$ cat src/rtl/pc_redirect_unit.sv
// rtl/pc_redirect_unit.sv - fetch PC owner, IF/ID register load, taken-leap redirect and squash
module pc_redirect_unit #(
    parameter logic [31:0] RESET_PC  = 32'h0000_0000,
    parameter logic [31:0] NOP_INSTR = 32'h5400_0000,
    parameter int          CNT_W     = 16
) (
    input  logic             clock,
    input  logic             reset,
    input  logic             stall,
    input  logic             leap,
    input  logic [31:0]      target,
    input  logic [31:0]      imem_data,
    output logic [31:0]      imem_addr,
    output logic [31:0]      if_id_instr,
    output logic [31:0]      if_id_pc4,
    output logic             if_id_valid,
    output logic             squashing,
    output logic             align_err,
    output logic [CNT_W-1:0] redirect_cnt
);

    localparam logic [0:0] ST_RUN    = 1'b0;
    localparam logic [0:0] ST_SQUASH = 1'b1;

    logic [31:0]      pc_q;
    logic [31:0]      pc_plus4;
    logic [31:0]      instr_q;
    logic [31:0]      pc4_q;
    logic             valid_q;
    logic [0:0]       state_q;
    logic [0:0]       state_d;
    logic             align_q;
    logic [CNT_W-1:0] cnt_q;
    logic             accept;
    logic             cnt_full;

    // A leap is only trusted when ID holds a real instruction and its operands are current.
    assign accept   = leap & ~stall & valid_q;
    assign pc_plus4 = pc_q + 32'd4;
    assign cnt_full = &cnt_q;

    always_comb begin
        state_d = state_q;
        case (state_q)
            ST_RUN:    state_d = accept ? ST_SQUASH : ST_RUN;
            ST_SQUASH: state_d = ST_RUN;
            default:   state_d = ST_RUN;
        endcase
    end

    always_ff @(posedge clock) begin
        if (reset) begin
            pc_q    <= RESET_PC;
            instr_q <= NOP_INSTR;
            pc4_q   <= 32'd0;
            valid_q <= 1'b0;
            state_q <= ST_RUN;
            align_q <= 1'b0;
            cnt_q   <= '0;
        end else if (stall) begin
            align_q <= 1'b0;
        end else if (accept) begin
            // The word fetched this cycle is on the wrong path; replace it with a bubble.
            pc_q    <= {target[31:2], 2'b00};
            instr_q <= NOP_INSTR;
            pc4_q   <= 32'd0;
            valid_q <= 1'b0;
            state_q <= state_d;
            align_q <= |target[1:0];
            if (!cnt_full) begin
                cnt_q <= cnt_q + 1'b1;
            end
        end else begin
            pc_q    <= pc_plus4;
            instr_q <= imem_data;
            pc4_q   <= pc_plus4;
            valid_q <= 1'b1;
            state_q <= state_d;
            align_q <= 1'b0;
        end
    end

    assign imem_addr    = pc_q;
    assign if_id_instr  = instr_q;
    assign if_id_pc4    = pc4_q;
    assign if_id_valid  = valid_q;
    assign squashing    = (state_q == ST_SQUASH);
    assign align_err    = align_q;
    assign redirect_cnt = cnt_q;

endmodule
$ cat config.mk
export PLATFORM = ihp-sg13g2
export DESIGN_NAME = pc_redirect_unit
export DESIGN_NICKNAME = d
export VERILOG_FILES = /design/src/rtl/pc_redirect_unit.sv
export SDC_FILE = /design/constraint.sdc
export NUM_CORES = 1
export LEC_CHECK = 0
export BUFFER_PORTS_ARGS = -buffer_cell sg13g2_buf_2
export CORE_MARGIN = 20
export CORE_UTILIZATION = 59
export CTS_BUF_LIST = sg13g2_buf_8
export DETAILED_ROUTE_END_ITERATION = 6
export PLACE_DENSITY_LB_ADDON = 0.1
export SLEW_MARGIN = 20
export SYNTH_ARGS = -nofsm -noshare
export SYNTH_HDL_FRONTEND = slang
export SYNTH_SLANG_ARGS = --single-unit
$ cat constraint.sdc
create_clock -name clock -period 3.4 [get_ports clock]
set_clock_uncertainty 0.2 [all_clocks]
set_input_delay 0.51 -clock clock [delete_from_list [all_inputs] [get_ports clock]]
set_output_delay 0.51 -clock clock [all_outputs]
set_load 0.02 [all_outputs]
$ cat ihp-sg13g2_excerpts/config.mk
# Some lines of ihp-sg13g2/config.mk
# The design's config.mk overrides what is set with ?=.
export DONT_USE_CELLS += \
sg13g2_lgcp_1 \
sg13g2_sighold \
sg13g2_slgcp_1 \
sg13g2_dfrbp_2
export IO_PLACER_V ?= Metal2
export IO_PLACER_H ?= Metal3
export CORE_MARGIN ?= 17.5
export PLACE_DENSITY ?= 0.65
export MIN_ROUTING_LAYER    ?= Metal2
export MAX_ROUTING_LAYER    ?= Metal5
$ cat ihp-sg13g2_excerpts/tech.lef
# Some lines of ihp-sg13g2/lef/sg13g2_tech.lef
LAYER Metal1
  TYPE ROUTING ;
  DIRECTION HORIZONTAL ;
  PITCH 0.42 ;
  WIDTH 0.16 ;
END Metal1
LAYER Metal2
  TYPE ROUTING ;
  DIRECTION VERTICAL ;
  PITCH 0.48 ;
  WIDTH 0.20 ;
END Metal2
LAYER Metal3
  TYPE ROUTING ;
  DIRECTION HORIZONTAL ;
  PITCH 0.42 ;
  WIDTH 0.20 ;
END Metal3
LAYER Metal4
  TYPE ROUTING ;
  DIRECTION VERTICAL ;
  PITCH 0.48 ;
  WIDTH 0.20 ;
END Metal4
LAYER Metal5
  TYPE ROUTING ;
  DIRECTION HORIZONTAL ;
  PITCH 0.42 ;
  WIDTH 0.20 ;
END Metal5
# Some lines of ihp-sg13g2/lef/sg13g2_stdcell.lef
SITE CoreSite
  CLASS CORE ;
  SIZE 0.48 BY 3.78 ;
END CoreSite
$ cat ihp-sg13g2_excerpts/setRC.tcl
# Some lines of ihp-sg13g2/setRC.tcl
# kohm/um and pF/um, for estimates until the routed wires are extracted.
set_layer_rc -layer Metal2 -resistance 2.53519E-03 -capacitance 1.69121E-04
set_layer_rc -layer Metal3 -resistance 1.54329E-03 -capacitance 1.82832E-04
set_layer_rc -layer Metal4 -resistance 6.31424E-04 -capacitance 1.66454E-04
set_layer_rc -layer Metal5 -resistance 6.84051E-04 -capacitance 8.57431E-05
set_wire_rc -signal -resistance 2.07259E-03 -capacitance 1.73072E-04
set_wire_rc -clock -resistance 2.48603E-03 -capacitance 1.44812E-04
$ cat ihp-sg13g2_excerpts/cells.lib
/* An excerpt, not the whole library; the values are those that the flow read. It holds, for a
   selection of cell families, the type with the most instances after synthesis (run 1). Some cells
   of the worst setup path after synthesis (run 1) are included. Some of that path's arcs have their
   delay table, with only the index points near the path's slews and loads. Of an arc's conditions,
   only those that set its delay on the path are kept. Other cells, attributes and tables are
   omitted. */
/* ihp-sg13g2/lib/sg13g2_stdcell_typ_1p20V_25C.lib */
library (sg13g2_stdcell_typ_1p20V_25C) {
  delay_model : table_lookup;
  capacitive_load_unit (1,pf);
  leakage_power_unit : "1pW";
  time_unit : "1ns";
  voltage_unit : "1V";
  nom_temperature : 25;
  nom_voltage : 1.2;
  operating_conditions (sg13g2_stdcell_typ_1p20V_25C) {
    process : 1;
    temperature : 25;
    voltage : 1.2;
  }
  lu_table_template (TIMING_DELAY_7x7ds1) {
    variable_1 : input_net_transition;
    variable_2 : total_output_net_capacitance;
  }
  cell (sg13g2_a22oi_1) {
    area : 10.8486;
    cell_leakage_power : 138.865;
    pin (Y) {
      direction : "output";
      function : "!((A1*A2)+(B1*B2))";
    }
    pin (A1) {
      direction : "input";
      capacitance : 0.00310361;
    }
    pin (A2) {
      direction : "input";
      capacitance : 0.00309569;
    }
    pin (B1) {
      direction : "input";
      capacitance : 0.00303787;
    }
    pin (B2) {
      direction : "input";
      capacitance : 0.00301539;
    }
  }
  cell (sg13g2_buf_1) {
    area : 7.2576;
    pin (X) {
      direction : "output";
      function : "A";
      timing () {
        related_pin : "A";
        timing_sense : positive_unate;
        timing_type : combinational;
        cell_fall (TIMING_DELAY_7x7ds1) {
          index_1 ("0.0966, 0.174, 0.3294");
          index_2 ("0.0234, 0.039");
          values ( \
            "0.142136, 0.177085", \
            "0.163464, 0.198522", \
            "0.194589, 0.229552" \
          );
        }
      }
    }
    pin (A) {
      direction : "input";
      capacitance : 0.00226339;
    }
  }
  cell (sg13g2_buf_2) {
    area : 9.072;
    pin (X) {
      direction : "output";
      function : "A";
      timing () {
        related_pin : "A";
        timing_sense : positive_unate;
        timing_type : combinational;
        cell_fall (TIMING_DELAY_7x7ds1) {
          index_1 ("0.0186, 0.0966");
          index_2 ("0.001, 0.0468");
          values ( \
            "0.0610477, 0.122568", \
            "0.0973287, 0.160149" \
          );
        }
      }
    }
    pin (A) {
      direction : "input";
      capacitance : 0.00261926;
    }
  }
  cell (sg13g2_dfrbpq_1) {
    area : 48.9888;
    cell_leakage_power : 510.516;
    pin (Q) {
      direction : "output";
      function : "IQ";
    }
    pin (CLK) {
      direction : "input";
      capacitance : 0.00276968;
    }
    pin (D) {
      direction : "input";
      capacitance : 0.00141962;
    }
    pin (RESET_B) {
      direction : "input";
      capacitance : 0.00508666;
    }
    ff (IQ,IQN) {
      clear : "RESET_B'";
      clocked_on : "CLK";
      next_state : "D";
    }
  }
  cell (sg13g2_mux2_1) {
    area : 18.144;
    pin (X) {
      direction : "output";
      function : "(!S*A0)+(S*A1)";
      timing () {
        related_pin : "S";
        timing_sense : negative_unate;
        timing_type : combinational;
        when : "(A0 * !A1)";
        cell_rise (TIMING_DELAY_7x7ds1) {
          index_1 ("0.0186, 0.0966, 0.174");
          index_2 ("0.001, 0.0234, 0.039");
          values ( \
            "0.115562, 0.184804, 0.228487", \
            "0.148863, 0.218209, 0.261906", \
            "0.169573, 0.238893, 0.282511" \
          );
        }
      }
    }
    pin (A0) {
      direction : "input";
      capacitance : 0.00278055;
    }
    pin (A1) {
      direction : "input";
      capacitance : 0.00288461;
    }
    pin (S) {
      direction : "input";
      capacitance : 0.00505031;
    }
  }
  cell (sg13g2_nand2_1) {
    area : 7.2576;
    cell_leakage_power : 81.2456;
    pin (Y) {
      direction : "output";
      function : "!(A*B)";
      timing () {
        related_pin : "B";
        timing_sense : negative_unate;
        timing_type : combinational;
        cell_fall (TIMING_DELAY_7x7ds1) {
          index_1 ("0.0966, 0.174, 0.3294");
          index_2 ("0.001, 0.0234");
          values ( \
            "0.0596944, 0.16506", \
            "0.0739712, 0.196359", \
            "0.0923331, 0.247586" \
          );
        }
      }
    }
    pin (A) {
      direction : "input";
      capacitance : 0.00288593;
    }
    pin (B) {
      direction : "input";
      capacitance : 0.00297812;
    }
  }
  cell (sg13g2_nand3b_1) {
    area : 12.7008;
    pin (Y) {
      direction : "output";
      function : "!(!A_N*B*C)";
      timing () {
        related_pin : "A_N";
        timing_sense : positive_unate;
        timing_type : combinational;
        cell_fall (TIMING_DELAY_7x7ds1) {
          index_1 ("0.0186, 0.0966");
          index_2 ("0.001, 0.0234");
          values ( \
            "0.0761481, 0.214057", \
            "0.107709, 0.245637" \
          );
        }
      }
    }
    pin (A_N) {
      direction : "input";
      capacitance : 0.00222256;
    }
    pin (B) {
      direction : "input";
      capacitance : 0.00297309;
    }
    pin (C) {
      direction : "input";
      capacitance : 0.00298984;
    }
  }
  cell (sg13g2_nor2_1) {
    area : 7.2576;
    cell_leakage_power : 82.9235;
    pin (Y) {
      direction : "output";
      function : "!(A+B)";
    }
    pin (A) {
      direction : "input";
      capacitance : 0.00304068;
    }
    pin (B) {
      direction : "input";
      capacitance : 0.00291906;
    }
  }
  cell (sg13g2_nor4_2) {
    area : 21.7728;
    pin (Y) {
      direction : "output";
      function : "!(A+B+C+D)";
      timing () {
        related_pin : "B";
        timing_sense : negative_unate;
        timing_type : combinational;
        cell_rise (TIMING_DELAY_7x7ds1) {
          index_1 ("0.0966, 0.174");
          index_2 ("0.001, 0.0468");
          values ( \
            "0.131772, 0.407908", \
            "0.148284, 0.429142" \
          );
        }
      }
    }
    pin (A) {
      direction : "input";
      capacitance : 0.00575888;
    }
    pin (B) {
      direction : "input";
      capacitance : 0.00571716;
    }
    pin (C) {
      direction : "input";
      capacitance : 0.00567206;
    }
    pin (D) {
      direction : "input";
      capacitance : 0.00553397;
    }
  }
  cell (sg13g2_o21ai_1) {
    area : 9.072;
    cell_leakage_power : 126.64;
    pin (Y) {
      direction : "output";
      function : "!((A1+A2)*B1)";
    }
    pin (A1) {
      direction : "input";
      capacitance : 0.00337155;
    }
    pin (A2) {
      direction : "input";
      capacitance : 0.0033406;
    }
    pin (B1) {
      direction : "input";
      capacitance : 0.00320963;
    }
  }
}
* The excerpt's cells in the synthesized netlist (run 1) *
instances and area
  cell type         number  total area (sq um)
  dfrbpq_1          111     5437.8
  nor2_1            73      529.8
  nand2_1           59      428.2
  o21ai_1           54      489.9
  a22oi_1           52      564.1
  buf_1             48      348.4
  mux2_1            16      290.3
  buf_2             11      99.8
  nor4_2            9       196.0
  nand3b_1          3       38.1
  other types (25)  260     2743.4
  all cells         696     11165.7

* Slew, load and delay along the worst setup path after synthesis (run 1) *
No wires, ideal clock.

launch
  path type = input-to-reg
  arrival at the input port = 0.5100 ns

arcs
  cell type  pins      edge in and out  input slew (ns)  output load (pF)  cell delay (ns)  arrival at the output (ns)
  buf_2      A to X    fall to fall     0.0000           0.0109            0.0656           0.5756
  nand3b_1   A_N to Y  fall to fall     0.0295           0.0079            0.1229           0.6986
  buf_1      A to X    fall to fall     0.1027           0.0322            0.1634           0.8620
  nor4_2     B to Y    fall to rise     0.1065           0.0143            0.2143           1.0763
  nand2_1    B to Y    rise to fall     0.1829           0.0050            0.0972           1.1736
  mux2_1     S to X    fall to rise     0.0627           0.0014            0.1357           1.3092

end of the path
  arrival time = 1.3092 ns
  required time = 3.0819 ns
  setup slack = 1.7727 ns

==> results.toml, run 1 <==
[worst_setup_path]
required_ns = 3.29
critical_path_class = "flip-flop to flip-flop"
start_kind = "flip-flop"
worstPathArrival_ns = 1.96
r2r-start = "imem_addr[6]$_SDFFE_PP0N_"
path_max_fanout = 8
r2r-end = "imem_addr[31]$_SDFFE_PP0N_"
crit_path_end_kind = "flip-flop"
reg2reg_slack_ns = 1.34
reg2reg_depth = 6

[timing]
fin_crit_sh = 0.6064
fin_crit_ns = 2.062
setup_viol = 0
finalSetupTns_ns = 0
tightest_slew_ns = 0.4437
slew_violations = 0
slew_headroom = 0.8231
setup_slack_ns = 1.338
drv_fanout = 1
finalHoldViolCount = 0
fmax_ghz = 0.4850
whs_ns = 0.08665
rsz0062_at_grt = "no"

[route]
detail_route.wl_per_cell_microns = 25.37
wl_metal4_mm = 1.272
drt_iter0_drc = 349
drtAntennaViolNets = 0
wl_metal2_mm = 13.86
drc = 0
via_per_inst = 5.780
drt_pass1_iterations = 5
vias = 5786
routed_wirelength_mm = 25.40
route.metal3.wl_mm = 10.25

[synth]
avgSynthCellArea_sq_um = 16.05
synth_ff_type = "dfrbpq_1"
ys_warn_count = 1
yosysTopAreaCell = "dfrbpq_1"
synth_top_area_share = 0.4870
ys_seq_elements = 111
synth.most_common_cell = "dfrbpq_1"
syn-instance-count = 696
synth_common_cells = "111 x dfrbpq_1, 73 x nor2_1, 59 x nand2_1"
synth_cell_types = 35
synthTopCellsByArea = "dfrbpq_1 49%, a22oi_1 5.1%, nor2_1 4.7%, o21ai_1 4.4%, nand2_1 3.8%"
ys_seq_area_frac = 0.4870
syn_area_sq_mm = 0.01117

[layout]
area_growth_pct = 23.67
fillers = 871
drive_gt1_frac = 0.2078
antennaDiodeCount = 0
final_util = 0.7604
fin_nets = 1070

[power]
irDropWorstVdd_v = 0.003973
p_leak_nw = 339.2
p_per_area_mw_per_mm2 = 199.1

[clocking]
cts_setup_buffers = 0
insertion_delay_ns = 0.23
hold_buffers = 0
clock-sinks = 111
h-tree-depth = 4
path_clk_slew_ns = 0.03
cts_buffers = 17
cts_buffer_depth = 2
cts.repair.resized = 0
tritoncts = "done"
clock-root-buffer = "buf_8"

[placement]
port_buffers = 178
globalplace.congestion = 0.5695
hpwl_mm = 20.97
dpl_worst_slack_ns = 1.352

[floorplan]
die_h_microns = 177.6
pin_count = 183
tap_cells = 0
start_util = 0.6149
chipWidth_microns = 177.6
rows = 35
dieArea_sq_mm = 0.03153
fp.coreArea_sq_mm = 0.01816

[grt]
grt_usage = 0.1090
grt_pass1_vias = 5784
grt-ovfl-total = 0
grt_max_degree = 17
antenna_found_initial = 0
grt_pass1_wl_mm = 39.52

[status]
violations = "fanout limit"
status = "finished, violations left"

[min_path]
whs_path_depth = 2
min_from = "if_id_pc4[26]$_SDFFE_PP0N_"
hp-class = "flip-flop to flip-flop"
hold_path_end = "if_id_pc4[26]$_SDFFE_PP0N_"

[flow_run]
cap_violations = 0
-- cell usage in the layout, fill, tap and decap left out, types with 15 or more instances in the layout --
cell type / Yosys / final
nand3_1: 20 / 20
buf_8: 6 / 17
buf_2: 11 / 178
tiehi: 1 / 111
o21ai_1: 54 / 54
dfrbpq_1: 111 / 111
a22oi_1: 52 / 52
buf_1: 48 / 68
nor2b_1: 39 / 39
inv_1: 14 / 15
nor2_1: 73 / 73
mux2_1: 16 / 16
and2_1: 20 / 20
a21oi_1: 36 / 36
xnor2_1: 18 / 18
nand2_1: 59 / 59
nor3_1: 24 / 24
-- through the flow --
step	std cells	total power [mW]	cell area [sq um]
floorplan	809	1.999	11990
global placement	983	2.085	13400
detailed placement	983	2.093	13400
CTS	1001	2.766	13810
global route	1001	2.843	13810
finish	1001	2.750	13810
-- worst max-delay path by stage --
stage | start | to | slack, ns | cells past startpoint
6_report | imem_addr[6]$_SDFFE_PP0N_ | imem_addr[31]$_SDFFE_PP0N_ | 1.34 | 6
5_1_grt | imem_addr[6]$_SDFFE_PP0N_ | imem_addr[31]$_SDFFE_PP0N_ | 1.22 | 6
4_1_cts | imem_addr[6]$_SDFFE_PP0N_ | imem_addr[31]$_SDFFE_PP0N_ | 1.37 | 6
3_5_place_dp | stall | if_id_pc4[14]$_SDFFE_PP0N_ | 1.35 | 7
3_3_place_gp | stall | if_id_instr[8]$_SDFFE_PP0N_ | 1.42 | 9
2_1_floorplan | stall | redirect_cnt[10]$_SDFFE_PP0P_ | 1.77 | 6
-- worst max-delay path, cell delays in order (launching register included) --
cell	delay (ns)
dfrbpq_1	0.27
and4_1	0.26
nand4_1	0.42
buf_1	0.27
nor4_2	0.24
mux2_1	0.23
o21ai_1	0.05
-- registers in the layout, indices dropped and copies added (netlist names) --
register and cells:
if_id_instr 32, if_id_valid 1, if_id_pc4 30, align_err 1, imem_addr 30, squashing 1
redirect_cnt 16
-- cell families after synthesis --
kind of cell	Yosys count	share of synthesized area
other cells	2	0.001300
buf+inv	86	0.06874
flops	111	0.4870
xor+xnor	28	0.03640
mux	16	0.02600
simple gates	302	0.2463
compound gates	151	0.1342
-- cell type report --
type / count / area [sq um] / area share
multi-input combinational: 497 / 4948 / 0.3583
inverter: 14 / 76.20 / 0.005518
sequential: 111 / 5438 / 0.3937
clock inverter: 1 / 5.443 / 0.0003941
timing repair buffer: 246 / 2108 / 0.1527
tie: 115 / 834.6 / 0.06043
clock buffer: 17 / 401.0 / 0.02903
-- report_power, final --
group / internal [mW] / switching [mW]
Combinational: 0.0927 / 0.145
Sequential: 1.82 / 0.0245
Clock: 0.366 / 0.306
Total: 2.27 / 0.475
-- routing by layer --
layer   vias to the layer above  global-route usage  share of wire
Metal5                        -                   0        0.00035
Metal4                        3            0.003042          0.050
Metal3                      233              0.1549           0.40
Metal2                     2576              0.2952           0.55
Metal1                     2974                   -              -
No activity file was read; power rests on OpenSTA's default activity.
==> run 2, diff against run 1 <==
- ABC_AREA: not set -> 1
- CORE_UTILIZATION: 59 -> 52
- clock period: 3.4 -> 2.1 ns (I/O delays scaled with it)
==> run 2 against run 1 <==
The run ends with fanout limit, setup timing unresolved. Final cell count is 6.9% lower. Clock power up 68%. Register-to-register slack lost 1.9 ns. Clock-buffer cell count unchanged. Core utilization is 1.2 points lower. First-iteration DRC count fell by 28%. Global-route usage is 1.1 points lower. Synthesized area decreased by 20%. Non-clock buffer count rose by 53. Flip-flop and latch count is the same. Die area is 6.8% lower. Highest routed layer is now Metal4.
==> results.toml, run 2 <==
[timing]
tightest_slew_ns = 0.3109
slew_headroom = 0.8760
finalSetupTns_ns = -6.767
fin_crit_ns = 2.681
finalHoldViolCount = 0
fmax_ghz = 0.3729
whs_ns = 0.07825
slew_violations = 0
rsz0062_at_grt = "yes"
setup_slack_ns = -0.5814
fin_crit_sh = 1.277
setup_viol = 25
drv_fanout = 1

[route]
routed_wirelength_mm = 22.09
detail_route.wl_per_cell_microns = 23.71
via_per_inst = 5.273
drt_iter0_drc = 252
drtAntennaViolNets = 0
drt_pass1_iterations = 4
vias = 4914
drc = 0

[placement]
hpwl_mm = 17.15
port_buffers = 178
globalplace.congestion = 0.5945
placed_area_sq_mm = 0.01173

[worst_setup_path]
required_ns = 1.99
worstPathArrival_ns = 2.57
slowest_stage = "dfrbpq_2"
crit_top_cell = "buf_1"
path_max_fanout = 3
cp_num_buf_inv = 20
crit_start = "imem_addr[3]$_SDFFE_PP0N_"
start_kind = "flip-flop"
crit_path_end_kind = "flip-flop"
crit_family = "buffers and inverters"
critical_path_class = "flip-flop to flip-flop"
max_stage_delay_ns = 0.18
r2r-start = "imem_addr[3]$_SDFFE_PP0N_"

[status]
status = "finished, violations left"
violations = "fanout limit, setup timing"

[synth]
synth.most_common_cell = "dfrbpq_1"
syn_area_sq_mm = 0.008985
ys_seq_elements = 111
yosysTopAreaCell = "dfrbpq_1"
synthTopCellsByArea = "dfrbpq_1 61%, a22oi_1 7.1%, a21oi_1 6.5%, nor2_1 4.9%, nand2_1 4.6%"
synth_ff_type = "dfrbpq_1"
ys_warn_count = 1
syn-instance-count = 526
ys_seq_area_frac = 0.6054
synth_cell_types = 21
synth_top_area_share = 0.6054
synth_common_cells = "111 x dfrbpq_1, 64 x a21oi_1, 61 x nor2_1"
avgSynthCellArea_sq_um = 17.08

[floorplan]
dieArea_sq_mm = 0.02940
start_util = 0.5335
die_h_microns = 171.5
chipWidth_microns = 171.5
tap_cells = 0
fp.coreArea_sq_mm = 0.01684
pin_count = 183
rows = 34

[layout]
largest_register_ffs = 32
area_growth_pct = 40.23
drive_gt1_frac = 0.2543
fin_nets = 987
most-common-layout-cells = "185 x buf_2, 114 x buf_1, 111 x tiehi"
final_common_cell = "buf_2"
multiInputGateArea_sq_mm = 0.003150
fillers = 791
antennaDiodeCount = 0
seq_area_sq_mm = 0.005449
fin_area_sq_mm = 0.01260

[grt]
grt_pass1_vias = 4971
grt_usage = 0.09785
grt_pass1_wl_mm = 32.74
grt-ovfl-total = 0
antenna_found_initial = 0
grt_max_degree = 17

[power]
irDropWorstVdd_v = 0.008313
p_int_mw = 3.656
pwr-share-seq = 0.674
clkPwrFrac = 0.257
p_per_area_mw_per_mm2 = 348.3
netSwitchingFraction = 0.1669
power_switching_mw = 0.7323
combPwrFrac = 0.068
p_leak_nw = 331.7

[clocking]
clock-sinks = 111
insertion_delay_ns = 0.23
clock-root-buffer = "buf_8"
tritoncts = "done"
path_clk_slew_ns = 0.03
h-tree-depth = 4
cts_buffer_depth = 2
cts_buffers = 17
hold_buffers = 0

[min_path]
min_from = "imem_data[18]"
hp-class = "input port to flip-flop"

[flow_run]
cap_violations = 0
-- run 2: per-stage QoR --
step / util / total power [mW] / setup slack (ns) / cells
final: 0.7481 / 4.389 / -0.5814 / 932
after floorplan: - / 3.139 / -0.4158 / 639
after CTS: 0.7371 / 4.402 / -0.1904 / 917
after global placement: 0.6963 / 3.272 / -0.1258 / 859
after detailed placement: 0.6963 / 3.281 / -0.2268 / 859
after global routing: 0.7481 / 4.510 / -0.7620 / 932
-- run 2: power by group through the flow --
stage / clock [mW] / combinational (mW) / sequential [mW]
floorplan: 0 / 0.121 / 3.02
detailed placement: 0 / 0.293 / 2.99
global route: 1.22 / 0.331 / 2.96
global placement: 0 / 0.287 / 2.99
CTS: 1.15 / 0.295 / 2.96
finish: 1.13 / 0.301 / 2.96
-- run 2: cell type report --
cell class / instances / share of cell area
Clock buffer: 17 / 0.03183
Tie cell: 115 / 0.06624
Clock inverter: 15 / 0.006480
Multi-Input combinational cell: 344 / 0.2500
Timing Repair Buffer: 299 / 0.1989
Inverter: 31 / 0.01411
Sequential cell: 111 / 0.4325
-- run 2: repair_timing --
action,CTS,global route
gates resized for setup,6,25
setup buffers,26,25
endpoints found under the setup margin,14,44
pin swaps,5,5
-- run 2: final timing paths --
path                                        to  slack (ns)  cells past startpoint
setup / recovery     imem_addr[8]$_SDFFE_PP0N_       -0.58                     26
hold / removal    if_id_instr[18]$_SDFFE_PP0N_        0.08                      3
setup reg to reg     imem_addr[8]$_SDFFE_PP0N_       -0.58                     26
hold reg to reg      if_id_pc4[3]$_SDFFE_PP0N_        0.10                      2
-- run 2: logic make-up after synthesis --
| logic type | synth area share |
|---|---|
| flip-flops | 0.6054 |
| other | 0.001616 |
| XOR/XNOR | 0.001616 |
| buffers and inverters | 0.05030 |
| AND/OR/NAND/NOR | 0.1965 |
| AO/OA/AOI/OAI | 0.1446 |
-- run 2: per-layer routing --
metal	vias to the layer above	wire [microns]	part of all wire	track usage
Metal2	2197	12150	0.55	0.2588
Metal5	-	0	0	0
Metal4	0	797	0.036	0
Metal1	2578	-	-	-
Metal3	139	9151	0.41	0.1459
-- run 2: worst reg2reg max path: stages, from the launching register on --
cell,delay (ns)
dfrbpq_2,0.18
nand3_1,0.10
buf_2,0.11
nor3_2,0.09
buf_1,0.09
buf_1,0.07
buf_1,0.06
buf_1,0.06
buf_1,0.06
buf_1,0.07
buf_1,0.07
buf_1,0.07
buf_1,0.07
buf_1,0.07
buf_1,0.08
buf_1,0.08
buf_1,0.07
buf_1,0.07
buf_1,0.07
buf_1,0.08
buf_1,0.08
buf_1,0.08
buf_2,0.10
nand2_1,0.10
nand2b_1,0.07
nand3_1,0.13
a21oi_1,0.14
==> run 3, diff against run 2 <==
- BUFFER_PORTS_ARGS: -buffer_cell sg13g2_buf_2 -> -buffer_cell sg13g2_buf_4
==> run 3 against run 2 <==
Fmax is 13% higher. Highest routed layer unchanged. Sequential share of layout area shrank 2.8 points. Largest cell class unchanged. The flow still finishes with violations (fanout limit, setup timing). Register-to-register slack better by 0.32 ns. Global-route usage is 0.22 points higher.
==> results.toml, run 3 (synthesis results as in run 2) <==
[status]
status = "finished, violations left"
violations = "fanout limit, setup timing"

[clocking]
cts_buffer_depth = 2
path_clk_slew_ns = 0.03
insertion_delay_ns = 0.23
tritoncts = "done"
cts_buffers = 17
hold_buffers = 0
h-tree-depth = 4
clock-root-buffer = "buf_8"
clock-sinks = 111

[route]
drtAntennaViolNets = 0
detail_route.wl_per_cell_microns = 23.84
vias = 4849
wl_metal2_mm = 12.02
route.metal3.wl_mm = 9.214
drt_pass1_iterations = 4
drc = 0
wl_metal4_microns = 630
routed_wirelength_mm = 21.86
via_per_inst = 5.288
drt_iter0_drc = 199

[floorplan]
pin_count = 183
start_util = 0.5335
rows = 34
tap_cells = 0
die_h_microns = 171.5
chipWidth_microns = 171.5
dieArea_sq_mm = 0.02940
fp.coreArea_sq_mm = 0.01684

[placement]
placed_area_sq_mm = 0.01270
dpl_worst_slack_ns = -0.2098
hpwl_mm = 17.80
dp_cells = 860
globalplace.congestion = 0.5932
port_buffers = 178

[power]
netSwitchingFraction = 0.1663
power_switching_mw = 0.7397
irDropWorstVdd_v = 0.006973
combPwrFrac = 0.079
p_per_area_mw_per_mm2 = 330.5
p_int_mw = 3.709
pwr-share-seq = 0.666
p_leak_nw = 314.7
clkPwrFrac = 0.255

[layout]
instances_no_fill = 917
largest_register_ffs = 32
area_growth_pct = 49.82
fin_area_sq_mm = 0.01346
drive_gt1_frac = 0.2585
fin_nets = 972
antennaDiodeCount = 0
most-common-layout-cells = "178 x buf_4, 111 x tiehi, 106 x dfrbpq_1"
final_common_cell = "buf_4"

[timing]
drv_fanout = 1
finalHoldViolCount = 0
setup_viol = 25
slew_headroom = 0.9180
fin_crit_ns = 2.364
slew_violations = 0
rsz0062_at_grt = "yes"
fmax_ghz = 0.4231
finalSetupTns_ns = -3.318
fin_crit_sh = 1.126
setup_slack_ns = -0.2636
tightest_slew_ns = 0.2057

[grt]
grt_pass1_vias = 4951
grt-ovfl-total = 0
antenna_found_initial = 0
grt_max_degree = 17
grt_pass1_wl_mm = 33.26
grt_usage = 0.1001

[worst_setup_path]
r2r-start = "imem_addr[4]$_SDFFE_PP0N_"
worstPathArrival_ns = 2.26
crit_path_end_kind = "flip-flop"
start_kind = "flip-flop"
critical_path_class = "flip-flop to flip-flop"
crit_start = "imem_addr[4]$_SDFFE_PP0N_"
required_ns = 2.00
path_max_fanout = 4

[min_path]
min_from = "imem_data[27]"
hp-class = "input port to flip-flop"

[flow_run]
cap_violations = 0
==> run 3: changes by cell type in the layout (fill, tap and decap cells not counted), sizes merged <==
cell  before  now
buf      316  301
==> run 3: power groups by stage <==
stage / registers [mW] / clock network, mW / logic, mW
2_1_floorplan: 3.02 / 0 / 0.121
3_3_place_gp: 2.99 / 0 / 0.340
3_5_place_dp: 2.99 / 0 / 0.347
4_1_cts: 2.96 / 1.16 / 0.348
5_1_grt: 2.96 / 1.23 / 0.385
6_report: 2.96 / 1.13 / 0.353
==> run 3: routing by layer <==
layer   global-route usage  up-vias  part of all wire
Metal1                   -     2552                 -
Metal4            0.001731        0             0.029
Metal3              0.1474      114              0.42
Metal2              0.2654     2183              0.55
Metal5                   0        -                 0
==> run 3: area by class of cell <==
| class | count | area (sq um) |
|---|---|---|
| Inverter | 31 | 177.8 |
| Timing Repair Buffer | 284 | 3366 |
| Tie cell | 115 | 834.6 |
| Clock inverter | 15 | 81.65 |
| Sequential cell | 111 | 5447 |
| Multi-Input combinational cell | 344 | 3153 |
| Clock buffer | 17 | 401.0 |
| Fill cell | 675 | 3380 |
==> run 3: through the flow <==
| stage | utilization | hold slack, ns | total power [mW] |
|---|---|---|---|
| CTS | 0.7909 | 0.05730 | 4.467 |
| finish | 0.7993 | 0.07287 | 4.449 |
| floorplan | - | 0.1329 | 3.139 |
| detailed placement | 0.7543 | 0.09808 | 3.337 |
| global placement | 0.7543 | 0.09635 | 3.328 |
| global route | 0.7993 | 0.04820 | 4.579 |
==> run 3: timing repair <==
action,CTS,global route
hold endpoints to repair,0,0
setup buffers,17,12
gates resized for setup,7,24
pin swaps,6,10
endpoints found under the setup margin,15,44
==> run 3: worst paths after layout <==
check | endpoint | slack (ns) | depth (start not counted)
worst max-delay path | if_id_pc4[31]$_SDFFE_PP0N_ | -0.26 | 15
worst min-delay path | if_id_instr[27]$_SDFFE_PP0N_ | 0.07 | 3
worst max register to register | if_id_pc4[31]$_SDFFE_PP0N_ | -0.26 | 15
worst min register to register | if_id_pc4[18]$_SDFFE_PP0N_ | 0.11 | 2
==> run 3: worst max-delay path: stages (launching register included) <==
cell and delay, ns:
dfrbpq_2 0.19, nand3_1 0.12, nor3_2 0.11, nand4_1 0.16, nor3_2 0.13, nand4_1 0.15
buf_1 0.12, nor3_2 0.10, nand4_1 0.15, nor3_2 0.11, nand4_1 0.16, nor3_2 0.14
nand3_1 0.14, nand2b_2 0.05, nand3_1 0.12, a21oi_1 0.09
